`config.mk`:
```
export PLATFORM = ihp-sg13g2
export DESIGN_NAME = ex_mem_stage
export DESIGN_NICKNAME = d
export VERILOG_FILES = /design/src/rtl/ex_mem_stage.sv
export SDC_FILE = /design/constraint.sdc
export NUM_CORES = 1
export LEC_CHECK = 0
export ABC_AREA = 0
export BUFFER_PORTS_ARGS = -buffer_cell sg13g2_buf_4
export CAP_MARGIN = 20
export CORE_ASPECT_RATIO = 0.6
export CORE_MARGIN = 25
export CORE_UTILIZATION = 51
export CTS_CLUSTER_SIZE = 8
export DETAILED_ROUTE_END_ITERATION = 16
export PLACE_DENSITY = 0.81
export REMOVE_ABC_BUFFERS = 1
export SETUP_SLACK_MARGIN = 0.5
export SLEW_MARGIN = 20
export SYNTH_ARGS = -nofsm -noshare
export SYNTH_HDL_FRONTEND = slang
export SYNTH_SLANG_ARGS = --single-unit
```
`constraint.sdc`:
```
create_clock -name clk -period 1.2 [get_ports clk]
set_input_delay 0.06 -clock clk [delete_from_list [all_inputs] [get_ports clk]]
set_output_delay 0.06 -clock clk [all_outputs]
set_load 0.05 [all_outputs]
```
`src/rtl/ex_mem_stage.sv`:
```
`default_nettype none
// =====================================================================
// ex_mem_stage : EX/MEM boundary, 2-entry elastic buffer, BEQ resolve
// Optional forwarding bus enabled by defining EXMEM_FWD_EN.
// Revision 1.0
// =====================================================================
module ex_mem_stage #(
    parameter int DW = 32,
    parameter int RW = 5
) (
    input  logic          clk,
    input  logic          rst_n,
    input  logic          in_valid,
    output logic          in_ready,
    input  logic [DW-1:0] in_result,
    input  logic          in_zero,
    input  logic [RW-1:0] in_rd,
    input  logic          in_regwrite,
    input  logic          in_branch,
    input  logic [DW-1:0] in_target,
    input  logic          flush,
    output logic          out_valid,
    input  logic          out_ready,
    output logic [DW-1:0] out_result,
    output logic [RW-1:0] out_rd,
    output logic          out_regwrite,
    output logic          br_taken,
    output logic [DW-1:0] br_target,
    output logic [1:0]    occupancy,
    output logic          fwd_valid,
    output logic [RW-1:0] fwd_rd,
    output logic [DW-1:0] fwd_data
);

    typedef enum logic [1:0] {
        EMPTY = 2'd0,
        ONE   = 2'd1,
        FULL  = 2'd2
    } state_t;

    state_t        r_state;
    state_t        w_next;
    logic          r_head;
    logic          r_tail;
    logic [DW-1:0] r_result [2];
    logic [RW-1:0] r_rd     [2];
    logic          r_rw     [2];
    logic          r_br_taken;
    logic [DW-1:0] r_br_target;
    logic          w_push;
    logic          w_pop;
    logic          w_rw;

    // in_ready is gated by rst_n so nothing is accepted while held in reset
    assign in_ready = rst_n & (r_state != FULL);
    assign w_push   = in_valid & in_ready & ~flush;
    assign w_pop    = out_valid & out_ready;
    assign w_rw     = in_regwrite & ~in_branch & (in_rd != '0);

    always_comb begin
        w_next = r_state;
        case (r_state)
            EMPTY: if (w_push) w_next = ONE;
            ONE: begin
                if (w_push && !w_pop)      w_next = FULL;
                else if (!w_push && w_pop) w_next = EMPTY;
            end
            FULL:  if (w_pop) w_next = ONE;
            default: w_next = EMPTY;
        endcase
        if (flush) w_next = EMPTY;
    end

    always_ff @(posedge clk or negedge rst_n) begin
        if (!rst_n) begin
            r_state <= EMPTY;
            r_head  <= 1'b0;
            r_tail  <= 1'b0;
        end else begin
            r_state <= w_next;
            if (flush) begin
                r_head <= 1'b0;
                r_tail <= 1'b0;
            end else begin
                if (w_push) r_tail <= ~r_tail;
                if (w_pop)  r_head <= ~r_head;
            end
        end
    end

    always_ff @(posedge clk or negedge rst_n) begin
        if (!rst_n) begin
            for (int i = 0; i < 2; i++) begin
                r_result[i] <= '0;
                r_rd[i]     <= '0;
                r_rw[i]     <= 1'b0;
            end
        end else if (w_push) begin
            r_result[r_tail] <= in_result;
            r_rd[r_tail]     <= in_rd;
            r_rw[r_tail]     <= w_rw;
        end
    end

    // Branch pulse: push already excludes flush, so flushed branches never fire
    always_ff @(posedge clk or negedge rst_n) begin
        if (!rst_n) begin
            r_br_taken  <= 1'b0;
            r_br_target <= '0;
        end else begin
            r_br_taken <= w_push & in_branch & in_zero;
            if (w_push && in_branch && in_zero) r_br_target <= in_target;
        end
    end

    assign out_valid    = (r_state != EMPTY);
    assign out_result   = out_valid ? r_result[r_head] : '0;
    assign out_rd       = out_valid ? r_rd[r_head]     : '0;
    assign out_regwrite = out_valid & r_rw[r_head];
    assign occupancy    = r_state;
    assign br_taken     = r_br_taken;
    assign br_target    = r_br_target;

`ifdef EXMEM_FWD_EN
    assign fwd_valid = out_valid & out_regwrite;
    assign fwd_rd    = out_rd;
    assign fwd_data  = out_result;
`else
    assign fwd_valid = 1'b0;
    assign fwd_rd    = '0;
    assign fwd_data  = '0;
`endif

endmodule
`default_nettype wire

```
==> results of run 1 <==
[kinds of logic after synthesis]
| kind of cell | after synthesis | share of synthesized area |
|---|---|---|
| flops | 113 | 0.586 |
| mux | 106 | 0.204 |
| simple gates | 99 | 0.0909 |
| buf+inv | 69 | 0.0726 |
| compound gates | 44 | 0.0428 |
| xor+xnor | 2 | 0.00307 |
| other cells | 1 | 0.000768 |
[synthesized netlist by cell type (2+ instances only)]
cell             number
sg13g2_buf_8         10
sg13g2_dfrbpq_1     113
sg13g2_buf_1         48
sg13g2_inv_1          4
sg13g2_nor2_1         7
sg13g2_buf_4          3
sg13g2_o21ai_1        4
sg13g2_buf_2          4
sg13g2_nor4_2         3
sg13g2_nor3_1         3
sg13g2_xnor2_1        2
sg13g2_nand2b_1      41
sg13g2_mux2_1       106
sg13g2_nand2_1       40
sg13g2_a21oi_1       39
[through the flow]
stage	worst slack [ns]	utilization	area, um2
2_1_floorplan	-1.02	-	9050
3_3_place_gp	0.0937	0.659	11800
3_5_place_dp	0.0370	0.659	11800
4_1_cts	0.00832	0.954	17100
[what timing repair did]
| action | 4_1_cts |
|---|---|
| setup buffers | 47 |
| pin swaps | 31 |
| endpoints found under the setup margin | 201 |
| gates resized for setup | 282 |
| hold buffers | 76 |
| endpoints found under the hold margin | 114 |
==> metrics.log, run 1 <==
INFO  metric synth.top_cell.area_share = 0.586
INFO  metric die_width = 226 um
INFO  metric max-clock-path-buffers = 3
INFO  metric maximum_number_of_pins_on_one_net_before_global_route_repair = 17
INFO  metric error_message = [ERROR DPL-0038] Utilization greater than 100%, impossible to legalize
INFO  metric worstEndpointType = output port
INFO  metric fraction_of_the_yosys_area_taken_by_sequential_cells = 0.586
INFO  metric initial_core_util = 0.528
INFO  metric globalplace.congestion = 0.558
INFO  metric synth.cell_area = 9440 um2
INFO  metric synth_seq_cells = 113
INFO  metric cts.root.buffer_cell = sg13g2_buf_8
INFO  metric synthTopCellsByArea = sg13g2_dfrbpq_1 (59%), sg13g2_mux2_1 (20%), sg13g2_nand2b_1 (3.9%)
INFO  metric failed_stage = global routing (5_1_grt)
INFO  metric count_of_yosys_warnings_during_synthesis = 1
INFO  metric grt_worst_setup_endpoint = out_result[11]
INFO  metric cts.sinks = 113
INFO  metric yosysTopAreaCell = sg13g2_dfrbpq_1
INFO  metric cts-buffers-inserted = 49
INFO  metric die_h = approximately 160 um
INFO  metric placed_cells = 620
INFO  metric post-dp-hpwl = about 17000 um
INFO  metric synthDistinctLibCells = 22
INFO  metric avgSynthCellArea = ~22 um2
INFO  metric syn_inst = 434
INFO  metric ios = 190
INFO  metric placement_rows = 27
INFO  metric synth-main-ff-cell = sg13g2_dfrbpq_1
INFO  metric h-tree-depth = 5
INFO  metric port-buffer-count = 151
INFO  metric result_of_the_run = stopped before the end
==> run 2: changes to the inputs <==
CORE_ASPECT_RATIO = not set   (was 0.6)
CORE_UTILIZATION = 40   (was 51)
CTS_CLUSTER_SIZE = not set   (was 8)
PLACE_DENSITY = not set   (was 0.81)
PLACE_DENSITY_LB_ADDON = 0.15   (was not set)
SETUP_SLACK_MARGIN = not set   (was 0.5)
==> metrics.log, run 2 <==
INFO  metric global_routing_usage_summed_across_all_routing_layers = 0.0732
INFO  metric ios = 190
INFO  metric hold_violations = 0
INFO  metric cts.sinks = approximately 110
INFO  metric synth_seq_cells = 113
INFO  metric result_of_the_run = finished, violations left
INFO  metric clkTransAtPathRegs = approximately 0.020 ns
INFO  metric n_tap_cell = 0
INFO  metric critical_path_required = 1.14 ns
INFO  metric cts-buffers-inserted = ~50
INFO  metric worst-endpoint-arrival = roughly 1.1 ns
INFO  metric number_of_antenna_violations_at_the_first_check_in_global_routing = 0
INFO  metric share_of_cells_above_drive_strength_1 = 0.372
INFO  metric placed_cells = between 600 and 700
INFO  metric setup_viol_count_final = 0
INFO  metric globalplace.congestion = around 0.59
INFO  metric holdCritPathClass = in2reg
INFO  metric setup_crit_end_kind = output pin
INFO  metric cap_violations = 0
INFO  metric peakVddDrop = 10.5 mV
INFO  metric drtAntennaViolNets = 0
INFO  metric die_width = 204 um
INFO  metric antenna_diode_count = 0
INFO  metric cts.root.buffer_cell = sg13g2_buf_8
INFO  metric synthTopCellsByArea = sg13g2_dfrbpq_1 (59%), sg13g2_mux2_1 (20%), sg13g2_nand2b_1 (3.9%)
INFO  metric h-tree-depth = 5
INFO  metric avgSynthCellArea = approximately 22 um2
INFO  metric largest_register_ffs = 64
INFO  metric tritoncts_clock_tree = built
INFO  metric yosysTopAreaCell = sg13g2_dfrbpq_1
INFO  metric timing.final.max_slew_violations = 0
INFO  metric grt_pass1_wl = 34100 um
INFO  metric timing.final.crit_period = 1.18 ns
INFO  metric initial_core_util = 0.408
INFO  metric drcViolationCount = 0
INFO  metric rsz0062_at_grt = true
INFO  metric grt_overflow = 0
INFO  metric finalNetCount = 835
INFO  metric timing_worst_setup_path_type = reg2out
INFO  metric routedWlPerCell = 29.8 um
INFO  metric layout.cells.most_common = sg13g2_buf_4
INFO  metric min_period_over_period = 0.980
INFO  metric route.metal4.wl = between 40 and 50 um
INFO  metric die_h = just over 200 um
INFO  metric grt_pass1_vias = 4665
INFO  metric dr_total_vias = just over 4000
INFO  metric wl_metal3 = between 10000 and 15000 um
INFO  metric placement_rows = 40
INFO  metric drt_first_pass_iters = 4
INFO  metric route.final.wire_length = 23000 um
INFO  metric wirelength_metal2 = 12100 um
INFO  metric worstPathMaxFanout = 8
INFO  metric synthToLayoutAreaGrowth = 65.2%
INFO  metric layout.cells.most_common_list = sg13g2_buf_4 (123), sg13g2_dfrbpq_1 (111), sg13g2_mux2_1 (106)
INFO  metric power_density = 937 nW/um2
INFO  metric timing.max_slew.rel_slack = 0.903
INFO  metric synth.cell_area = around 9400 um2
INFO  metric max-clock-path-buffers = 3
INFO  metric synthDistinctLibCells = 22
INFO  metric fin_cells = between 700 and 800
INFO  metric detail_route.iter0.violations = 140
INFO  metric post-dp-hpwl = 16800 um
INFO  metric floorplan.core_area = 23200 um2
INFO  metric fmax = 0.851 GHz
INFO  metric clock_latency_on_the_worst_skew_pair = 0.37 ns
INFO  metric number_of_max_fanout_violations_in_the_final_report = 1
INFO  metric static-leakage-power = approximately 670 nW
INFO  metric die-area = 41500 um2
INFO  metric syn_inst = 434
INFO  metric drt-vias-per-instance = roughly 5.2
INFO  metric failing_checks = max-fanout violations
INFO  metric port-buffer-count = 151
INFO  metric fin_worst_skew = 0.00767 ns
INFO  metric timing_worst_slew_pin_value = roughly 0.24 ns
INFO  metric synth-main-ff-cell = sg13g2_dfrbpq_1
INFO  metric count_of_yosys_warnings_during_synthesis = 1
INFO  metric tns_setup = 0 ns
INFO  metric synth.top_cell.area_share = 0.586
INFO  metric top_register = r_result
INFO  metric synth.cells.most_frequent = sg13g2_dfrbpq_1 (113), sg13g2_mux2_1 (106), sg13g2_buf_1 (48), sg13g2_nand2b_1 (41), sg13g2_nand2_1 (40)
INFO  metric synth_most_common_cell = sg13g2_dfrbpq_1
INFO  metric worst_setup_path_start_kind = register
INFO  metric maximum_number_of_pins_on_one_net_before_global_route_repair = 17
INFO  metric fraction_of_the_yosys_area_taken_by_sequential_cells = 0.586
-- run 2: cell counts after synthesis --
No cell type changed its count.
-- run 2: kinds of logic (layout without fill, tap and decap cells) --
kind of cell	count (synthesis)	in the layout	synth area share
buffers and inverters	69	369	0.0726
flip-flops	113	113	0.586
AND/OR/NAND/NOR	99	99	0.0909
XOR/XNOR	2	2	0.00307
multiplexers	106	106	0.204
other	1	38	0.000768
AO/OA/AOI/OAI	44	44	0.0428
-- run 2: worst paths after layout --
| check | startpoint | endpoint | slack [ns] | cells after the start |
|---|---|---|---|---|
| setup / recovery | r_head$_DFFE_PN0P_ | out_result[7] | 0.02 | 6 |
| hold / removal | in_zero | br_taken$_DFF_PN0_ | 0.09 | 5 |
| setup reg to reg | occupancy[1]$_DFFE_PN0P_ | occupancy[1]$_DFFE_PN0P_ | 0.06 | 5 |
| hold reg to reg | r_rw[0]$_DFFE_PN0P_ | r_rw[0]$_DFFE_PN0P_ | 0.29 | 2 |
| max in group asynchronous | rst_n | r_result[32]$_DFFE_PN0P_ | 0.09 | 6 |
| min in group asynchronous | rst_n | br_target[0]$_DFFE_PN0P_ | 0.27 | 2 |
-- run 2: critical path, cell delays in order, from the launching register on --
cell	delay, ns
sg13g2_dfrbpq_2	0.20
sg13g2_buf_8	0.10
sg13g2_buf_16	0.07
sg13g2_buf_16	0.07
sg13g2_nand2b_1	0.10
sg13g2_a21oi_2	0.10
sg13g2_buf_8	0.10
-- run 2: layer usage --
metal   share of wire  track usage
Metal2           0.53        0.171
Metal3           0.47        0.126
Metal4         0.0019            0
Metal5              0            0
-- run 2: timing repair --
action                                  CTS  global route
resized for setup                        85            42
hold endpoints to repair                117             0
setup buffers                             2            10
hold buffers                             76             0
pin swaps                                 2            11
endpoints found under the setup margin   39            56
-- run 2: where the power goes --
part           internal (W)  switching, W
sequential          0.00628      0.000322
clock               0.00398       0.00152
combinational       0.00127       0.00124
-- run 2: layout make-up --
type	instances	area [um2]
Clock buffer	49	1500
Clock inverter	15	81.6
Fill cell	979	7550
Inverter	4	21.8
Multi-Input combinational cell	251	3420
Sequential cell	113	5540
Tie cell	38	276
Timing Repair Buffer	301	4760
-- run 2: metrics by stage --
step	utilization	power (W)	setup WS, ns	instance area, um2	hold slack (ns)
finish	0.674	0.0146	0.0244	15600	0.0903
global route	0.674	0.0151	-0.0710	15600	0.0913
CTS	0.657	0.0146	-0.0201	15200	0.0791
detailed placement	0.510	0.00874	0.0514	11800	0.201
global placement	0.510	0.00872	0.102	11800	0.200
floorplan	-	0.00788	-1.02	9050	0.116
Note: power is estimated with default switching activity, not from simulation.
==> run 3: changes to the inputs <==
clock period = 1.19 ns   (was 1.2 ns; I/O delays follow)
==> metrics.log, run 3 (synthesis gave the netlist of run 2 again) <==
INFO  metric fmax = around 0.86 GHz
INFO  metric wl_metal3 = 10600 um
INFO  metric peakVddDrop = 11.9 mV
INFO  metric drt_first_pass_iters = 4
INFO  metric ios = 190
INFO  metric wirelength_metal2 = 12400 um
INFO  metric top_signal_layer_used = Metal4
INFO  metric grt_pass1_vias = 4614
INFO  metric failing_checks = max-fanout violations
INFO  metric timing.max_slew.rel_slack = 0.902
INFO  metric share_of_cells_above_drive_strength_1 = 0.381
INFO  metric maximum_number_of_pins_on_one_net_before_global_route_repair = 17
INFO  metric layout.cells.most_common_list = sg13g2_buf_4 (120), sg13g2_dfrbpq_1 (111), sg13g2_mux2_1 (106)
INFO  metric number_of_antenna_violations_at_the_first_check_in_global_routing = 0
INFO  metric worst_setup_path_start_kind = register
INFO  metric tritoncts_clock_tree = built
INFO  metric clkTransAtPathRegs = 0.02 ns
INFO  metric drt-vias-per-instance = 5.25
INFO  metric timing.final.crit_period = 1.16 ns
INFO  metric worst_r2r_path_depth = 6
INFO  metric globalplace.congestion = 0.589
INFO  metric die-area = 41500 um2
INFO  metric timing_worst_slew_pin_value = 0.247 ns
INFO  metric cts.sinks = 113
INFO  metric number_of_max_fanout_violations_in_the_final_report = 1
INFO  metric n_tap_cell = 0
INFO  metric route.metal4.wl = 49 um
INFO  metric largest_register_ffs = 64
INFO  metric post-dp-hpwl = ~17000 um
INFO  metric h-tree-depth = 5
INFO  metric worstPathMaxFanout = 7
INFO  metric synthToLayoutAreaGrowth = 66.6%
INFO  metric timing.critical_path.depth = 5
INFO  metric clock_latency_on_the_worst_skew_pair = 0.36 ns
INFO  metric worst_path_largest_cell_delay = around 0.24 ns
INFO  metric routedWlPerCell = 29.8 um
INFO  metric initial_core_util = 0.408
INFO  metric power_density = 938 nW/um2
INFO  metric result_of_the_run = finished, violations left
INFO  metric finalNetCount = approximately 840
INFO  metric cts.root.buffer_cell = sg13g2_buf_8
INFO  metric floorplan.core_area = 23200 um2
INFO  metric cpLargestDelayFamily = buffers and inverters
INFO  metric detail_route.iter0.violations = 133
INFO  metric grt_overflow = 0
INFO  metric static-leakage-power = around 660 nW
INFO  metric die_h = 204 um
INFO  metric setup_viol_count_final = 0
INFO  metric cap_violations = 0
INFO  metric timing.hold.worst_path_depth = 5
INFO  metric worst-endpoint-arrival = around 1.1 ns
INFO  metric rsz0062_at_grt = true
INFO  metric die_width = around 200 um
INFO  metric timing.final.max_slew_violations = 0
INFO  metric cell_occurring_most_often_along_the_worst_timing_path = sg13g2_buf_8
INFO  metric setup_crit_end_kind = output pin
INFO  metric tns_setup = 0 ns
INFO  metric hold_violations = 0
INFO  metric holdCritPathClass = in2reg
INFO  metric power = 0.0148 W
INFO  metric fin_worst_skew = 0.00314 ns
INFO  metric finalCoreUtilization = 0.680
INFO  metric global_routing_usage_summed_across_all_routing_layers = 0.0723
INFO  metric cp.buffers_inverters = 3
INFO  metric min_period_over_period = 0.977
INFO  metric drtAntennaViolNets = 0
INFO  metric timing_worst_setup_path_type = reg2out
INFO  metric max-clock-path-buffers = 3
INFO  metric route.final.wire_length = 23100 um
INFO  metric filler_cell_count = 980
INFO  metric layout.cells.most_common = sg13g2_buf_4
INFO  metric path_cells = buf_8 -> buf_2 -> nand2b_1 -> a21oi_2 -> buf_8
INFO  metric port-buffer-count = 151
INFO  metric drcViolationCount = 0
INFO  metric cts-buffers-inserted = 49
INFO  metric grt_pass1_wl = 33800 um
INFO  metric top_register = r_result
INFO  metric antenna_diode_count = 0
INFO  metric critical_path_required = ~1.1 ns
INFO  metric dr_total_vias = around 4100
INFO  metric worst_path_max_delay_cell = sg13g2_dfrbpq_2
INFO  metric placement_rows = 40
[run 3: cell count changes in the layout (fill, tap and decap cells not counted)]
cell,previous run,this run
sg13g2_nand2_1,40,30
sg13g2_nand2_2,1,11
sg13g2_buf_1,32,36
sg13g2_buf_4,123,120
sg13g2_buf_16,21,23
sg13g2_buf_2,18,16
sg13g2_buf_8,80,82
sg13g2_a21oi_1,2,3
sg13g2_a21oi_2,37,36
[run 3: area by class of cell]
type | instances | area, um2 | area share
Clock buffer | 49 | 1500 | 0.0956
Clock inverter | 15 | 81.6 | 0.00519
Inverter | 4 | 21.8 | 0.00138
Multi-Input combinational cell | 251 | 3450 | 0.219
Sequential cell | 113 | 5540 | 0.352
Tie cell | 38 | 276 | 0.0175
Timing Repair Buffer | 304 | 4860 | 0.309
[run 3: timing repair]
item | CTS | global route
setup buffers | 3 | 14
endpoints found under the hold margin | 115 | 0
resized for setup | 86 | 52
endpoints found under the setup margin | 39 | 43
pin swaps | 1 | 29
hold buffers | 76 | 0
[run 3: worst paths after layout]
kind | start | endpoint | slack [ns]
setup / recovery | r_head$_DFFE_PN0P_ | out_rd[0] | 0.03
hold / removal | in_zero | br_taken$_DFF_PN0_ | 0.09
setup reg to reg | occupancy[0]$_DFFE_PN0P_ | r_result[25]$_DFFE_PN0P_ | 0.06
hold reg to reg | r_rw[1]$_DFFE_PN0P_ | r_rw[1]$_DFFE_PN0P_ | 0.29
max in group asynchronous | rst_n | r_result[55]$_DFFE_PN0P_ | 0.12
min in group asynchronous | rst_n | br_target[25]$_DFFE_PN0P_ | 0.28
[run 3: routing by layer]
layer   track usage  vias up
Metal3        0.122       14
Metal2        0.172     1888
Metal1            -     2159
Metal4            0        0
Metal5            0        -
[run 3: per-stage QoR]
step                      hold slack [ns]  cells  setup WS, ns  cell area, um2
after global placement              0.199    617        0.0996           11800
after CTS                          0.0732    760       -0.0440           15200
after global routing               0.0930    774       -0.0556           15700
after detailed placement            0.200    617        0.0668           11800
after floorplan                     0.115    406         -1.03            9050
final                              0.0921    774        0.0276           15700
[run 3: tightest hold or removal path: cells and delay by family]
kind	cells	cell delay, ns
and+or+nand+nor	2	0.09
buffers and inverters	3	0.25
[run 3: report_power, final]
group | total [W] | internal [W] | switching, W
clock | 0.00555 | 0.00401 | 0.00153
combinational | 0.00255 | 0.00129 | 0.00126
sequential | 0.00667 | 0.00634 | 0.000338
==> run 4: changes to the inputs <==
CORE_UTILIZATION = 50   (was 40)
SETUP_SLACK_MARGIN = 0.4   (was not set)
==> metrics.log, run 4 (synthesis gave the netlist of run 2 again) <==
INFO  metric filler_cell_count = 321
INFO  metric timing.max_slew.rel_slack = 0.877
INFO  metric timing_worst_slew_pin_value = 0.307 ns
INFO  metric reg_to_reg_critical_path_endpoint = br_target[20]$_DFFE_PN0P_
INFO  metric antenna_diode_count = 0
INFO  metric tns_setup = -15.54 ns
INFO  metric detail_route.iter0.violations = about 480
INFO  metric drtAntennaViolNets = 0
INFO  metric number_of_antenna_violations_at_the_first_check_in_global_routing = 0
INFO  metric tritoncts_clock_tree = built
INFO  metric cts-buffers-inserted = roughly 50
INFO  metric r2r_start = occupancy[1]$_DFFE_PN0P_
INFO  metric timing.final.max_slew_violations = 0
INFO  metric clock_latency_on_the_worst_skew_pair = 0.43 ns
INFO  metric fin_cells = between 800 and 900
INFO  metric worst_setup_path_start_kind = register
INFO  metric synthToLayoutAreaGrowth = 78.0%
INFO  metric layout.cells.most_common = sg13g2_buf_8
INFO  metric rrSetupSlack = -0.17 ns
INFO  metric whs_endpoint = br_target[19]$_DFFE_PN0P_
INFO  metric fmax = about 0.73 GHz
INFO  metric rsz0062_at_grt = true
INFO  metric critical_path_required = 1.50 ns
INFO  metric ios = 190
INFO  metric grt_pass1_vias = 4953
INFO  metric grt_pass1_wl = 41300 um
INFO  metric holdCritPathClass = in2reg
INFO  metric timing.final.crit_period = 1.36 ns
INFO  metric min_period_over_period = 1.15
INFO  metric path_cells = buf_2 -> nor2b_2 -> buf_1 -> buf_2 -> nor4_2 -> buf_8 -> buf_16 -> buf_1 -> mux2_1
INFO  metric die_width = 187 um
INFO  metric placement_rows = 35
INFO  metric worstPathMaxFanout = 8
INFO  metric holdWs = approximately 0.059 ns
INFO  metric peakVddDrop = 9.45 mV
INFO  metric routedWlPerCell = 42.8 um
INFO  metric drcViolationCount = 0
INFO  metric worst-endpoint-arrival = 1.67 ns
INFO  metric result_of_the_run = finished, violations left
INFO  metric share_of_cells_above_drive_strength_1 = 0.442
INFO  metric globalplace.congestion = 0.562
INFO  metric initial_core_util = 0.522
INFO  metric port-buffer-count = approximately 150
INFO  metric largest_register_ffs = 64
INFO  metric hold_violations = 0
INFO  metric n_tap_cell = 0
INFO  metric drt-vias-per-instance = 6.21
INFO  metric top_register = r_result
INFO  metric finalNetCount = 886
INFO  metric setup_crit_end_kind = register
INFO  metric worst_path_max_delay_cell = sg13g2_dfrbpq_2
INFO  metric worst_r2r_path_depth = 9
INFO  metric layout.cells.most_common_list = sg13g2_buf_8 (118), sg13g2_buf_4 (112), sg13g2_mux2_1 (106)
INFO  metric min-delay-start = flush
INFO  metric die-area = 35100 um2
INFO  metric number_of_max_fanout_violations_in_the_final_report = 1
INFO  metric worst_path_largest_cell_delay = 0.21 ns
INFO  metric drt_first_pass_iters = 4
INFO  metric power_density = 803 nW/um2
INFO  metric cts.sinks = 113
INFO  metric clkTransAtPathRegs = 0.05 ns
INFO  metric dr_total_vias = 5104
INFO  metric max-clock-path-buffers = 3
INFO  metric setup_viol_count_final = between 100 and 150
INFO  metric timing_worst_setup_path_type = reg2reg
INFO  metric post-dp-hpwl = roughly 16000 um
INFO  metric cap_violations = 0
INFO  metric placed_cells = 618
INFO  metric cts.root.buffer_cell = sg13g2_buf_4
INFO  metric fin_worst_skew = 0.0214 ns
INFO  metric die_h = 187 um
INFO  metric timing.hold.worst_path_depth = 4
INFO  metric maximum_number_of_pins_on_one_net_before_global_route_repair = 17
INFO  metric fin_ws = -0.175 ns
INFO  metric failing_checks = max-fanout violations, negative setup slack
INFO  metric floorplan.core_area = 18100 um2
INFO  metric global_routing_usage_summed_across_all_routing_layers = 0.105
INFO  metric grt_overflow = 0
INFO  metric route.final.wire_length = 35200 um
INFO  metric h-tree-depth = 5
INFO  metric static-leakage-power = 347 nW
## run 4: cell count changes in the layout (fill, tap and decap cells not counted), sizes merged
| cell | change |
|---|---|
| buf | +46 |
| dlygate4sd3 | +2 |
## run 4: through the flow
step | power, W | utilization | setup WS (ns) | area [um2]
3_5_place_dp | 0.00883 | 0.654 | 0.0561 | 11800
6_report | 0.0135 | 0.929 | -0.175 | 16800
3_3_place_gp | 0.00879 | 0.654 | 0.0924 | 11800
5_1_grt | 0.0139 | 0.929 | -0.197 | 16800
2_1_floorplan | 0.00795 | - | -1.03 | 9050
4_1_cts | 0.0128 | 0.887 | -0.00907 | 16000
## run 4: what timing repair did
action                                 CTS  global route
resized for setup                      248            56
setup buffers                           25            37
setup endpoints to repair              186           188
hold buffers                            78             0
pin swaps                               10            23
endpoints found under the hold margin  123             0
## run 4: worst max path at each step
stage	start	endpoint	slack, ns	depth (start not counted)
floorplan	occupancy[0]$_DFFE_PN0P_	r_rd[0]$_DFFE_PN0P_	-1.03	3
CTS	occupancy[1]$_DFFE_PN0P_	out_result[9]	-0.009	6
global placement	rst_n	r_result[45]$_DFFE_PN0P_	0.09	5
detailed placement	rst_n	r_result[45]$_DFFE_PN0P_	0.06	5
finish	occupancy[1]$_DFFE_PN0P_	br_target[20]$_DFFE_PN0P_	-0.17	9
global route	occupancy[1]$_DFFE_PN0P_	br_target[4]$_DFFE_PN0P_	-0.20	9
## run 4: metal layers
layer,vias up,wire (um),GRT usage
Metal5,-,12,0
Metal4,3,2830,0.00223
Metal3,274,13700,0.155
Metal2,2563,18600,0.277
Metal1,2264,-,-
## run 4: worst max-delay path: cells and delay by family, from the launching register on
| family | cells | cell delay [ns] |
|---|---|---|
| simple gates | 2 | 0.28 |
| mux | 1 | 0.17 |
| buf+inv | 6 | 0.59 |
| flops | 1 | 0.21 |
## run 4: layout make-up
cell class,instances,area (um2),area share
Multi-Input combinational cell,251,3490,0.207
Clock buffer,49,856,0.0509
Clock inverter,15,81.6,0.00486
Sequential cell,113,5600,0.333
Timing Repair Buffer,352,6480,0.385
Tie cell,38,276,0.0164
Inverter,4,34.5,0.00205
## run 4: where the power goes
part / total, W / switching (W) / internal, W
combinational: 0.00317 / 0.00150 / 0.00166
sequential: 0.00687 / 0.000492 / 0.00637
clock: 0.00347 / 0.00144 / 0.00203
